===== config.mk =====
export PLATFORM = ihp-sg13g2
export DESIGN_NAME = regfile_sb
export DESIGN_NICKNAME = d
export VERILOG_FILES = /design/src/rtl/regfile_sb.sv
export SDC_FILE = /design/constraint.sdc
export NUM_CORES = 2
export LEC_CHECK = 0
export BUFFER_PORTS_ARGS = -buffer_cell sg13g2_buf_2
export CORE_ASPECT_RATIO = 1.5
export CORE_MARGIN = 20
export CORE_UTILIZATION = 30
export DETAILED_ROUTE_END_ITERATION = 16
export HOLD_SLACK_MARGIN = 0.08
export SKIP_LAST_GASP = 1
export SLEW_MARGIN = 40
export SYNTH_ARGS = -nofsm -noshare
export SYNTH_HDL_FRONTEND = slang
export SYNTH_SLANG_ARGS = --single-unit

===== constraint.sdc =====
create_clock -name clk -period 2.1 [get_ports clk]
set_input_delay 0.42 -clock clk [delete_from_list [all_inputs] [get_ports clk]]
set_output_delay 0.42 -clock clk [all_outputs]
set_load 0.01 [all_outputs]

===== src/rtl/regfile_sb.sv =====
// Parametrised register file with a pending-write scoreboard; reads and stall are combinational, writes/busy update at the edge.
// No backpressure is applied internally: stall is advisory and decode must hold issue_valid low while it is asserted.
module regfile_sb #(
    parameter int XLEN     = 32,
    parameter int NREG     = 32,
    parameter int AW       = 5,
    parameter int ZERO_REG = 1,
    parameter int BYPASS   = 1
) (
    input  logic            clk,
    input  logic            reset,
    input  logic [AW-1:0]   rs1,
    input  logic [AW-1:0]   rs2,
    input  logic [AW-1:0]   rd,
    input  logic [XLEN-1:0] I,
    input  logic            writeEn,
    output logic [XLEN-1:0] out,
    output logic [XLEN-1:0] out1,
    input  logic            issue_valid,
    input  logic [AW-1:0]   issue_rd,
    input  logic            use_rs1,
    input  logic            use_rs2,
    input  logic            flush,
    output logic [NREG-1:0] busy,
    output logic            stall
);

    localparam logic [AW:0] NREG_W = (AW+1)'(NREG);

    logic [XLEN-1:0] mem_q [NREG];
    logic [NREG-1:0] busy_q, busy_d;
    logic            wr_ok, iss_ok;
    logic            haz1, haz2;

    function automatic logic in_range(input logic [AW-1:0] a);
        return {1'b0, a} < NREG_W;
    endfunction

    function automatic logic writable(input logic [AW-1:0] a);
        return in_range(a) && !((ZERO_REG != 0) && (a == '0));
    endfunction

    assign wr_ok  = writeEn && writable(rd);
    assign iss_ok = issue_valid && writable(issue_rd);

    always_ff @(posedge clk or negedge reset) begin
        if (!reset) begin
            for (int i = 0; i < NREG; i++) mem_q[i] <= '0;
        end else if (wr_ok) begin
            mem_q[rd] <= I;
        end
    end

    // writable() already excludes x0 and out-of-range addresses, so both read to zero.
    always_comb begin
        out = '0;
        if (writable(rs1)) begin
            if ((BYPASS != 0) && wr_ok && (rd == rs1)) out = I;
            else                                       out = mem_q[rs1];
        end
    end

    always_comb begin
        out1 = '0;
        if (writable(rs2)) begin
            if ((BYPASS != 0) && wr_ok && (rd == rs2)) out1 = I;
            else                                       out1 = mem_q[rs2];
        end
    end

    // Set after clear so a new producer supersedes the retiring one; flush overrides both.
    always_comb begin
        busy_d = busy_q;
        if (wr_ok)  busy_d[rd]       = 1'b0;
        if (iss_ok) busy_d[issue_rd] = 1'b1;
        if (flush)  busy_d           = '0;
        if (ZERO_REG != 0) busy_d[0] = 1'b0;
    end

    always_ff @(posedge clk or negedge reset) begin
        if (!reset) busy_q <= '0;
        else        busy_q <= busy_d;
    end

    assign haz1  = use_rs1 && in_range(rs1) && busy_q[rs1]
                   && !((BYPASS != 0) && writeEn && (rd == rs1));
    assign haz2  = use_rs2 && in_range(rs2) && busy_q[rs2]
                   && !((BYPASS != 0) && writeEn && (rd == rs2));
    assign stall = haz1 || haz2;
    assign busy  = busy_q;

endmodule


===== ihp-sg13g2_excerpts/config.mk =====
# From ihp-sg13g2/config.mk (excerpt)
# The design's config.mk overrides what is set with ?=.
export DONT_USE_CELLS += \
sg13g2_lgcp_1 \
sg13g2_sighold \
sg13g2_slgcp_1 \
sg13g2_dfrbp_2
export IO_PLACER_V ?= Metal2
export IO_PLACER_H ?= Metal3
export MIN_ROUTING_LAYER    ?= Metal2
export MAX_ROUTING_LAYER    ?= Metal5

===== ihp-sg13g2_excerpts/tech.lef =====
# From ihp-sg13g2/lef/sg13g2_tech.lef (excerpt)
LAYER Metal2
  TYPE ROUTING ;
  DIRECTION VERTICAL ;
  PITCH 0.48 ;
  WIDTH 0.20 ;
END Metal2
LAYER Metal3
  TYPE ROUTING ;
  DIRECTION HORIZONTAL ;
  PITCH 0.42 ;
  WIDTH 0.20 ;
END Metal3
LAYER Metal4
  TYPE ROUTING ;
  DIRECTION VERTICAL ;
  PITCH 0.48 ;
  WIDTH 0.20 ;
END Metal4
LAYER Metal5
  TYPE ROUTING ;
  DIRECTION HORIZONTAL ;
  PITCH 0.42 ;
  WIDTH 0.20 ;
END Metal5
# From ihp-sg13g2/lef/sg13g2_stdcell.lef (excerpt)
SITE CoreSite
  CLASS CORE ;
  SIZE 0.48 BY 3.78 ;
END CoreSite

===== ihp-sg13g2_excerpts/setRC.tcl =====
# From ihp-sg13g2/setRC.tcl (excerpt)
# kohm/um and pF/um, for estimates until the routed wires are extracted.
set_layer_rc -layer Metal2 -resistance 2.53519E-03 -capacitance 1.69121E-04
set_layer_rc -layer Metal3 -resistance 1.54329E-03 -capacitance 1.82832E-04
set_layer_rc -layer Metal4 -resistance 6.31424E-04 -capacitance 1.66454E-04
set_layer_rc -layer Metal5 -resistance 6.84051E-04 -capacitance 8.57431E-05
set_wire_rc -signal -resistance 2.07259E-03 -capacitance 1.73072E-04
set_wire_rc -clock -resistance 2.48603E-03 -capacitance 1.44812E-04

===== ihp-sg13g2_excerpts/cells.lib =====
/* An excerpt, not the whole library; the values are those that the flow read. It holds, for a
   selection of cell families, the type with the most instances after synthesis. It also covers part
   of the worst setup path after synthesis. Some of that path's arcs have their delay table, in
   full. Everything else is left out. */
/* ihp-sg13g2/lib/sg13g2_stdcell_typ_1p20V_25C.lib */
library (sg13g2_stdcell_typ_1p20V_25C) {
  delay_model : table_lookup;
  capacitive_load_unit (1,pf);
  leakage_power_unit : "1pW";
  time_unit : "1ns";
  voltage_unit : "1V";
  nom_temperature : 25;
  nom_voltage : 1.2;
  operating_conditions (sg13g2_stdcell_typ_1p20V_25C) {
    process : 1;
    temperature : 25;
    voltage : 1.2;
  }
  lu_table_template (TIMING_DELAY_7x7ds1) {
    variable_1 : input_net_transition;
    variable_2 : total_output_net_capacitance;
  }
  cell (sg13g2_buf_1) {
    area : 7.2576;
    cell_leakage_power : 110.317;
    pin (X) {
      direction : "output";
      function : "A";
    }
    pin (A) {
      direction : "input";
      capacitance : 0.00226339;
    }
  }
  cell (sg13g2_buf_4) {
    area : 14.5152;
    pin (X) {
      direction : "output";
      function : "A";
      timing () {
        related_pin : "A";
        timing_sense : positive_unate;
        timing_type : combinational;
        cell_rise (TIMING_DELAY_7x7ds1) {
          index_1 ("0.0186, 0.0966, 0.174, 0.3294, 0.6408, 1.263, 2.5074");
          index_2 ("0.001, 0.0936, 0.156, 0.2592, 0.432, 0.72, 1.2");
          values ( \
            "0.0708627, 0.146472, 0.190494, 0.262318, 0.382614, 0.582578, 0.915767", \
            "0.112562, 0.189354, 0.233147, 0.305124, 0.425221, 0.625319, 0.958699", \
            "0.142069, 0.221334, 0.264958, 0.336668, 0.456993, 0.657009, 0.989728", \
            "0.186016, 0.270647, 0.313167, 0.384914, 0.504516, 0.704125, 1.03711", \
            "0.250398, 0.343617, 0.387176, 0.458528, 0.576566, 0.774763, 1.10751", \
            "0.343592, 0.452729, 0.497676, 0.567669, 0.685707, 0.882699, 1.21466", \
            "0.476174, 0.609273, 0.659483, 0.731131, 0.84833, 1.04444, 1.3752" \
          );
        }
      }
    }
    pin (A) {
      direction : "input";
      capacitance : 0.00370215;
    }
  }
  cell (sg13g2_dfrbpq_1) {
    area : 48.9888;
    cell_leakage_power : 510.516;
    pin (Q) {
      direction : "output";
      function : "IQ";
    }
    pin (CLK) {
      direction : "input";
      capacitance : 0.00276968;
    }
    pin (D) {
      direction : "input";
      capacitance : 0.00141962;
    }
    pin (RESET_B) {
      direction : "input";
      capacitance : 0.00508666;
    }
    ff (IQ,IQN) {
      clear : "RESET_B'";
      clocked_on : "CLK";
      next_state : "D";
    }
  }
  cell (sg13g2_mux2_1) {
    area : 18.144;
    cell_leakage_power : 246.339;
    pin (X) {
      direction : "output";
      function : "(!S*A0)+(S*A1)";
      timing () {
        related_pin : "A0";
        timing_sense : positive_unate;
        timing_type : combinational;
        cell_fall (TIMING_DELAY_7x7ds1) {
          index_1 ("0.0186, 0.0966, 0.174, 0.3294, 0.6408, 1.263, 2.5074");
          index_2 ("0.001, 0.0234, 0.039, 0.0648, 0.108, 0.18, 0.3");
          values ( \
            "0.0971854, 0.171616, 0.209093, 0.267538, 0.363944, 0.523848, 0.790087", \
            "0.128783, 0.204304, 0.241968, 0.300432, 0.396833, 0.557041, 0.823281", \
            "0.152721, 0.23051, 0.268471, 0.327405, 0.423886, 0.583899, 0.850116", \
            "0.188436, 0.271403, 0.310242, 0.369712, 0.466601, 0.626813, 0.893201", \
            "0.238917, 0.332161, 0.371955, 0.432103, 0.529344, 0.689808, 0.956511", \
            "0.307178, 0.415934, 0.45792, 0.520382, 0.617178, 0.778138, 1.04525", \
            "0.401057, 0.532151, 0.580746, 0.646987, 0.747363, 0.908586, 1.17439" \
          );
        }
      }
    }
    pin (A0) {
      direction : "input";
      capacitance : 0.00278055;
    }
    pin (A1) {
      direction : "input";
      capacitance : 0.00288461;
    }
    pin (S) {
      direction : "input";
      capacitance : 0.00505031;
    }
  }
  cell (sg13g2_nand4_1) {
    area : 10.8864;
    pin (Y) {
      direction : "output";
      function : "!(A*B*C*D)";
      timing () {
        related_pin : "D";
        timing_sense : negative_unate;
        timing_type : combinational;
        cell_fall (TIMING_DELAY_7x7ds1) {
          index_1 ("0.0186, 0.0966, 0.174, 0.3294, 0.6408, 1.263, 2.5074");
          index_2 ("0.001, 0.0234, 0.039, 0.0648, 0.108, 0.18, 0.3");
          values ( \
            "0.0829563, 0.26089, 0.383439, 0.585524, 0.924268, 1.4886, 2.429", \
            "0.108794, 0.289985, 0.412895, 0.615797, 0.954387, 1.51909, 2.45905", \
            "0.1265, 0.313436, 0.436884, 0.639755, 0.978807, 1.54337, 2.48389", \
            "0.15249, 0.354015, 0.480567, 0.684932, 1.02435, 1.58912, 2.53059", \
            "0.187634, 0.422377, 0.557601, 0.77073, 1.11463, 1.68012, 2.62139", \
            "0.228723, 0.531543, 0.685669, 0.918641, 1.28188, 1.86062, 2.80524", \
            "0.284925, 0.693449, 0.885356, 1.15815, 1.56272, 2.18255, 3.1595" \
          );
        }
      }
    }
    pin (A) {
      direction : "input";
      capacitance : 0.00287103;
    }
    pin (B) {
      direction : "input";
      capacitance : 0.00301034;
    }
    pin (C) {
      direction : "input";
      capacitance : 0.00302907;
    }
    pin (D) {
      direction : "input";
      capacitance : 0.00299934;
    }
  }
  cell (sg13g2_nor2_1) {
    area : 7.2576;
    cell_leakage_power : 82.9235;
    pin (Y) {
      direction : "output";
      function : "!(A+B)";
    }
    pin (A) {
      direction : "input";
      capacitance : 0.00304068;
    }
    pin (B) {
      direction : "input";
      capacitance : 0.00291906;
    }
  }
  cell (sg13g2_o21ai_1) {
    area : 9.072;
    cell_leakage_power : 126.64;
    pin (Y) {
      direction : "output";
      function : "!((A1+A2)*B1)";
    }
    pin (A1) {
      direction : "input";
      capacitance : 0.00337155;
    }
    pin (A2) {
      direction : "input";
      capacitance : 0.0033406;
    }
    pin (B1) {
      direction : "input";
      capacitance : 0.00320963;
    }
  }
}

=== The excerpt's cells in the synthesized netlist ===
{| class="wikitable"
|+ Instances and area
! cell !! count !! area of all instances (µm²)
|-
| mux2_1 || 1122 || 20357.6
|-
| dfrbpq_1 || 1023 || 50115.5
|-
| buf_1 || 159 || 1154.0
|-
| o21ai_1 || 149 || 1351.7
|-
| nor2_1 || 147 || 1066.9
|-
| buf_4 || 121 || 1756.3
|-
| nand4_1 || 14 || 152.4
|-
| types not in the excerpt (33) || 1347 || 29467.2
|-
| all cells || 4082 || 105421.6
|}

=== Cell delays on the worst setup path before layout ===
OpenSTA, ideal clock, no wires.

* Path type: input to output
* Input arrival: 0.4200 ns

{| class="wikitable"
|+ Arc by arc
! cell !! timing arc !! transitions !! input transition (ns) !! output load (pF) !! cell delay (ns)
|-
| buf_8 || A->X || rise->rise || 0.0000 || 0.0312 || 0.0586
|-
| buf_8 || A->X || rise->rise || 0.0282 || 0.0864 || 0.0940
|-
| buf_4 || A->X || rise->rise || 0.0560 || 0.0983 || 0.1703
|-
| mux4_1 || S0->X || rise->fall || 0.1119 || 0.0030 || 0.2468
|-
| a22oi_1 || A2->Y || fall->rise || 0.0391 || 0.0031 || 0.0818
|-
| nand4_1 || D->Y || rise->fall || 0.0692 || 0.0027 || 0.1137
|-
| mux2_1 || A0->X || fall->fall || 0.0758 || 0.0100 || 0.1506
|}

* Data arrival time: 1.3358 ns
* Required time: 1.6800 ns
* Slack: 0.3442 ns

==> impl_metrics.env <==
export IMPL_pwr_density_cell_nw_per_um2=472
export IMPL_root_buffer="buf_16"
export IMPL_setup_violations_final=61
export IMPL_chipHeight_um=766
export IMPL_areaGrowthSynthToFinish_pct=22.3
export IMPL_route_detailed_vias_per_inst=8.14
export IMPL_mostFrequentLayoutCells="mux2_1, dfrbpq_1, buf_1"
export IMPL_cts_buffers_inserted=177
export IMPL_worst_slew_pin_slew_ns=0.551
export IMPL_largest_family_of_logic_cells_by_synthesized_area="multiplexers"
export IMPL_layout_min_cycle_time_ns=2.41
export IMPL_layout_drive_gt1_share=0.225
export IMPL_postRouteAntennaNets=0
export IMPL_fp_dieArea_sq_um=401000
export IMPL_topRoutingLayerUsed="Metal5"
export IMPL_seq_area_frac_synth=0.475
export IMPL_grt_ovfl_total=0
export IMPL_reg2reg_setup_slack_ns=1.53
export IMPL_die_w_um=524
export IMPL_p_sw_frac=0.194
export IMPL_critPathLaunchType="input pin"
export IMPL_grt_pass1_wl_mm=421
export IMPL_max_clock_buf_depth=4
export IMPL_pwr_share_seq=0.545
export IMPL_layout_worst_path_cycle_share=1.15
export IMPL_gp_congestion=0.527
export IMPL_worstSkewPairLatency_ns=0.43
export IMPL_crit_end="out1[13]"
export IMPL_pins_over_their_fanout_limit=1
export IMPL_worst_r2r_endpoint="busy[1]"
export IMPL_synth_compound_area_share=0.0347
export IMPL_detailroute_via_count=42600
export IMPL_first_global_vias=42500
export IMPL_timing_final_hold_violations=0
export IMPL_hold_path_class="input pin to register"
export IMPL_place_area_sq_um=114000
export IMPL_worst_hold_startpoint="I[10]"
export IMPL_drt_first_iter_violations=3664
export IMPL_floorplan_initialDensity=0.302
export IMPL_yosys_area_share_xor_xnor=0.00138
export IMPL_routed_wl_metal3_mm=135
export IMPL_rows=191
export IMPL_simple_logic_cell_fraction_of_the_synthesized_area=0.0491
export IMPL_layout_commonest_cell="mux2_1"
export IMPL_synth_lib_cells_used_distinct=40
export IMPL_top_fanout_value_on_the_critical_path=7
export IMPL_design_power_total_uw=60900
export IMPL_cap_viol_max_count=0
export IMPL_grt_max_degree=17
export IMPL_cts_reportedPaths_clkPinSlew_ns=0.02
export IMPL_pwr_share_clk=0.306
export IMPL_tap_cell_count=0
export IMPL_final_tns_setup_ns=-6.79
export IMPL_drt_wl_total_mm=311
export IMPL_synth_nets=4141
export IMPL_syn_cell_area_sq_um=105000
export IMPL_worst_endpoint_required_ns=1.68
export IMPL_final_setup_skew_ns=0
export IMPL_final_cell_area_sq_um=129000
export IMPL_power_net_switching_uw=11800
export IMPL_number_of_max_slew_violations_in_the_final_report=0
export IMPL_ir_drop_uv=6440
export IMPL_avgRoutedWirePerCell_um=59.5
export IMPL_crit_reg2reg_launch="busy[1]"
export IMPL_grt_use_total=0.0967
export IMPL_first_pass_drt_iterations=5
export IMPL_synth_area_per_cell_sq_um=25.8
export IMPL_dr_wl_metal4_mm=22.5
export IMPL_rsz0062_at_grt="yes"
export IMPL_violations="max-fanout violations, negative setup slack"
export IMPL_cp_arrival_ns=1.99
export IMPL_power_combinational_fraction=0.149
export IMPL_muxShareOfSynthArea=0.362
export IMPL_drc=0
export IMPL_final_core_utilization=0.369
export IMPL_floorplan_core_area_sq_um=349000
export IMPL_status="finished, violations left"
export IMPL_post_route_worst_setup_slack_ns=-0.312
export IMPL_synth_seq_cells=1023
export IMPL_detail_route_wirelength_metal2_mm=154
export IMPL_worst_case_reg_to_reg_path_depth=2
export IMPL_cts_tree="done"
export IMPL_maximum_level_of_the_cts_h_tree=5
export IMPL_cts_num_sinks=1023
export IMPL_endpoint_kind="output port"
export IMPL_synth_yosys_warnings=1
export IMPL_io_buffers=154
export IMPL_max_slew_margin_rel=0.780
export IMPL_clock_fmax_mhz=415
export IMPL_dp_final_hpwl_mm=237
export IMPL_timing_setup_critical_path_class="input pin to output port"
export IMPL_ios=156
export IMPL_grt_antenna_before_repair=4
export IMPL_startpoint="rs2[3]"
export IMPL_p_leak_uw=15.0
export IMPL_fin_nets=5289
export IMPL_internal_power_uw=49100
export IMPL_syn_inst=4082
## synthesized netlist by cell type
cell type  number  area [sq um]
dfrbpq_1     1023         50100
buf_8         154          3630
tielo           1          7.26
a21oi_1        38           345
nand2_1        96           697
a21o_2          1          14.5
nor2_2          3          32.7
xor2_1          2          29.0
and2_1         27           245
nand2_2         2          21.8
nand2b_1       54           490
xnor2_1         8           116
nor2b_1        17           154
or4_1          16           232
nor3_1         54           490
nor2_1        147          1070
or3_1          10           127
mux4_1        467         17800
buf_2          69           626
a22oi_1        60           651
nor2b_2         6          76.2
a221oi_1       71          1030
nand4_1        14           152
nand3b_1       19           241
inv_2           3          21.8
buf_4         121          1760
buf_1         159          1150
nand3_1        38           345
or2_1          48           435
and4_1          2          29.0
nor4_1         19           207
nor3_2          4          65.3
a21o_1         21           267
and2_2          1          10.9
o21ai_1       149          1350
buf_16         20           907
and3_1          1          12.7
nor4_2          2          43.5
inv_1          13          70.8
mux2_1       1122         20400
## sequential cells by signal, summed over array words and instances, names as in the netlist
| register | count |
|---|---|
| mem_q | 992 |
| busy | 31 |
## power groups by stage
| stage | Clock, uW | Combinational [uW] | Sequential [uW] |
|---|---|---|---|
| final | 18600 | 9100 | 33200 |
| after global routing | 19300 | 9610 | 33400 |
| after CTS | 18500 | 8890 | 33100 |
| after detailed placement | 0 | 8280 | 33300 |
| after global placement | 0 | 8200 | 33100 |
| after floorplan | 0 | 5710 | 32500 |
## cell families after synthesis
family,Yosys count
other,1
multiplexers,1589
AND/OR/NAND/NOR,580
AO/OA/AOI/OAI,340
flip-flops,1023
buffers and inverters,539
XOR/XNOR,10
## routing by layer
layer   vias to the layer above  global-route usage
Metal5                        -                   0
Metal4                       46              0.0110
Metal2                    21400               0.232
Metal3                     2023               0.152
Metal1                    19100                   -
## area by class of cell
type / instances / area, sq um
Clock buffer: 177 / 8030
Multi-Input combinational cell: 2519 / 47600
Antenna cell: 1 / 5.44
Tie cell: 1 / 7.26
Inverter: 16 / 92.5
Timing Repair Buffer: 1492 / 23100
Fill cell: 20500 / 220000
Clock inverter: 1 / 5.44
Sequential cell: 1023 / 50100
## critical path, cell delays in order
cell and delay [ns]:
buf_16 0.06, buf_16 0.08, buf_8 0.08, nand2b_1 0.15, buf_1 0.14, buf_1 0.19, o21ai_1 0.13, o21ai_1 0.46
buf_8 0.19, buf_8 0.07
## worst min-delay path by stage
stage | to | slack [ns] | cells after the start
final | mem_q[266] | 0.25 | 2
after global routing | mem_q[518] | 0.14 | 2
after CTS | mem_q[266] | 0.15 | 2
after detailed placement | mem_q[559] | 0.32 | 1
after global placement | mem_q[730] | 0.32 | 1
after floorplan | mem_q[886] | 0.31 | 1
## stage by stage
step,cells,hold WS (ns),setup slack [ns]
after detailed placement,4873,0.322,-0.655
after global routing,5230,0.143,-0.435
after CTS,5184,0.155,-0.379
after floorplan,4082,0.308,0.344
after global placement,4872,0.318,-0.678
final,5230,0.247,-0.312
## repair_timing
action,CTS,global route
pin swaps,134,135
resized for setup,386,172
endpoints found under the setup margin,65,65
hold buffers,1,0
setup buffers,154,72
hold endpoints to repair,1,0
(Power assumes the default switching activity.)
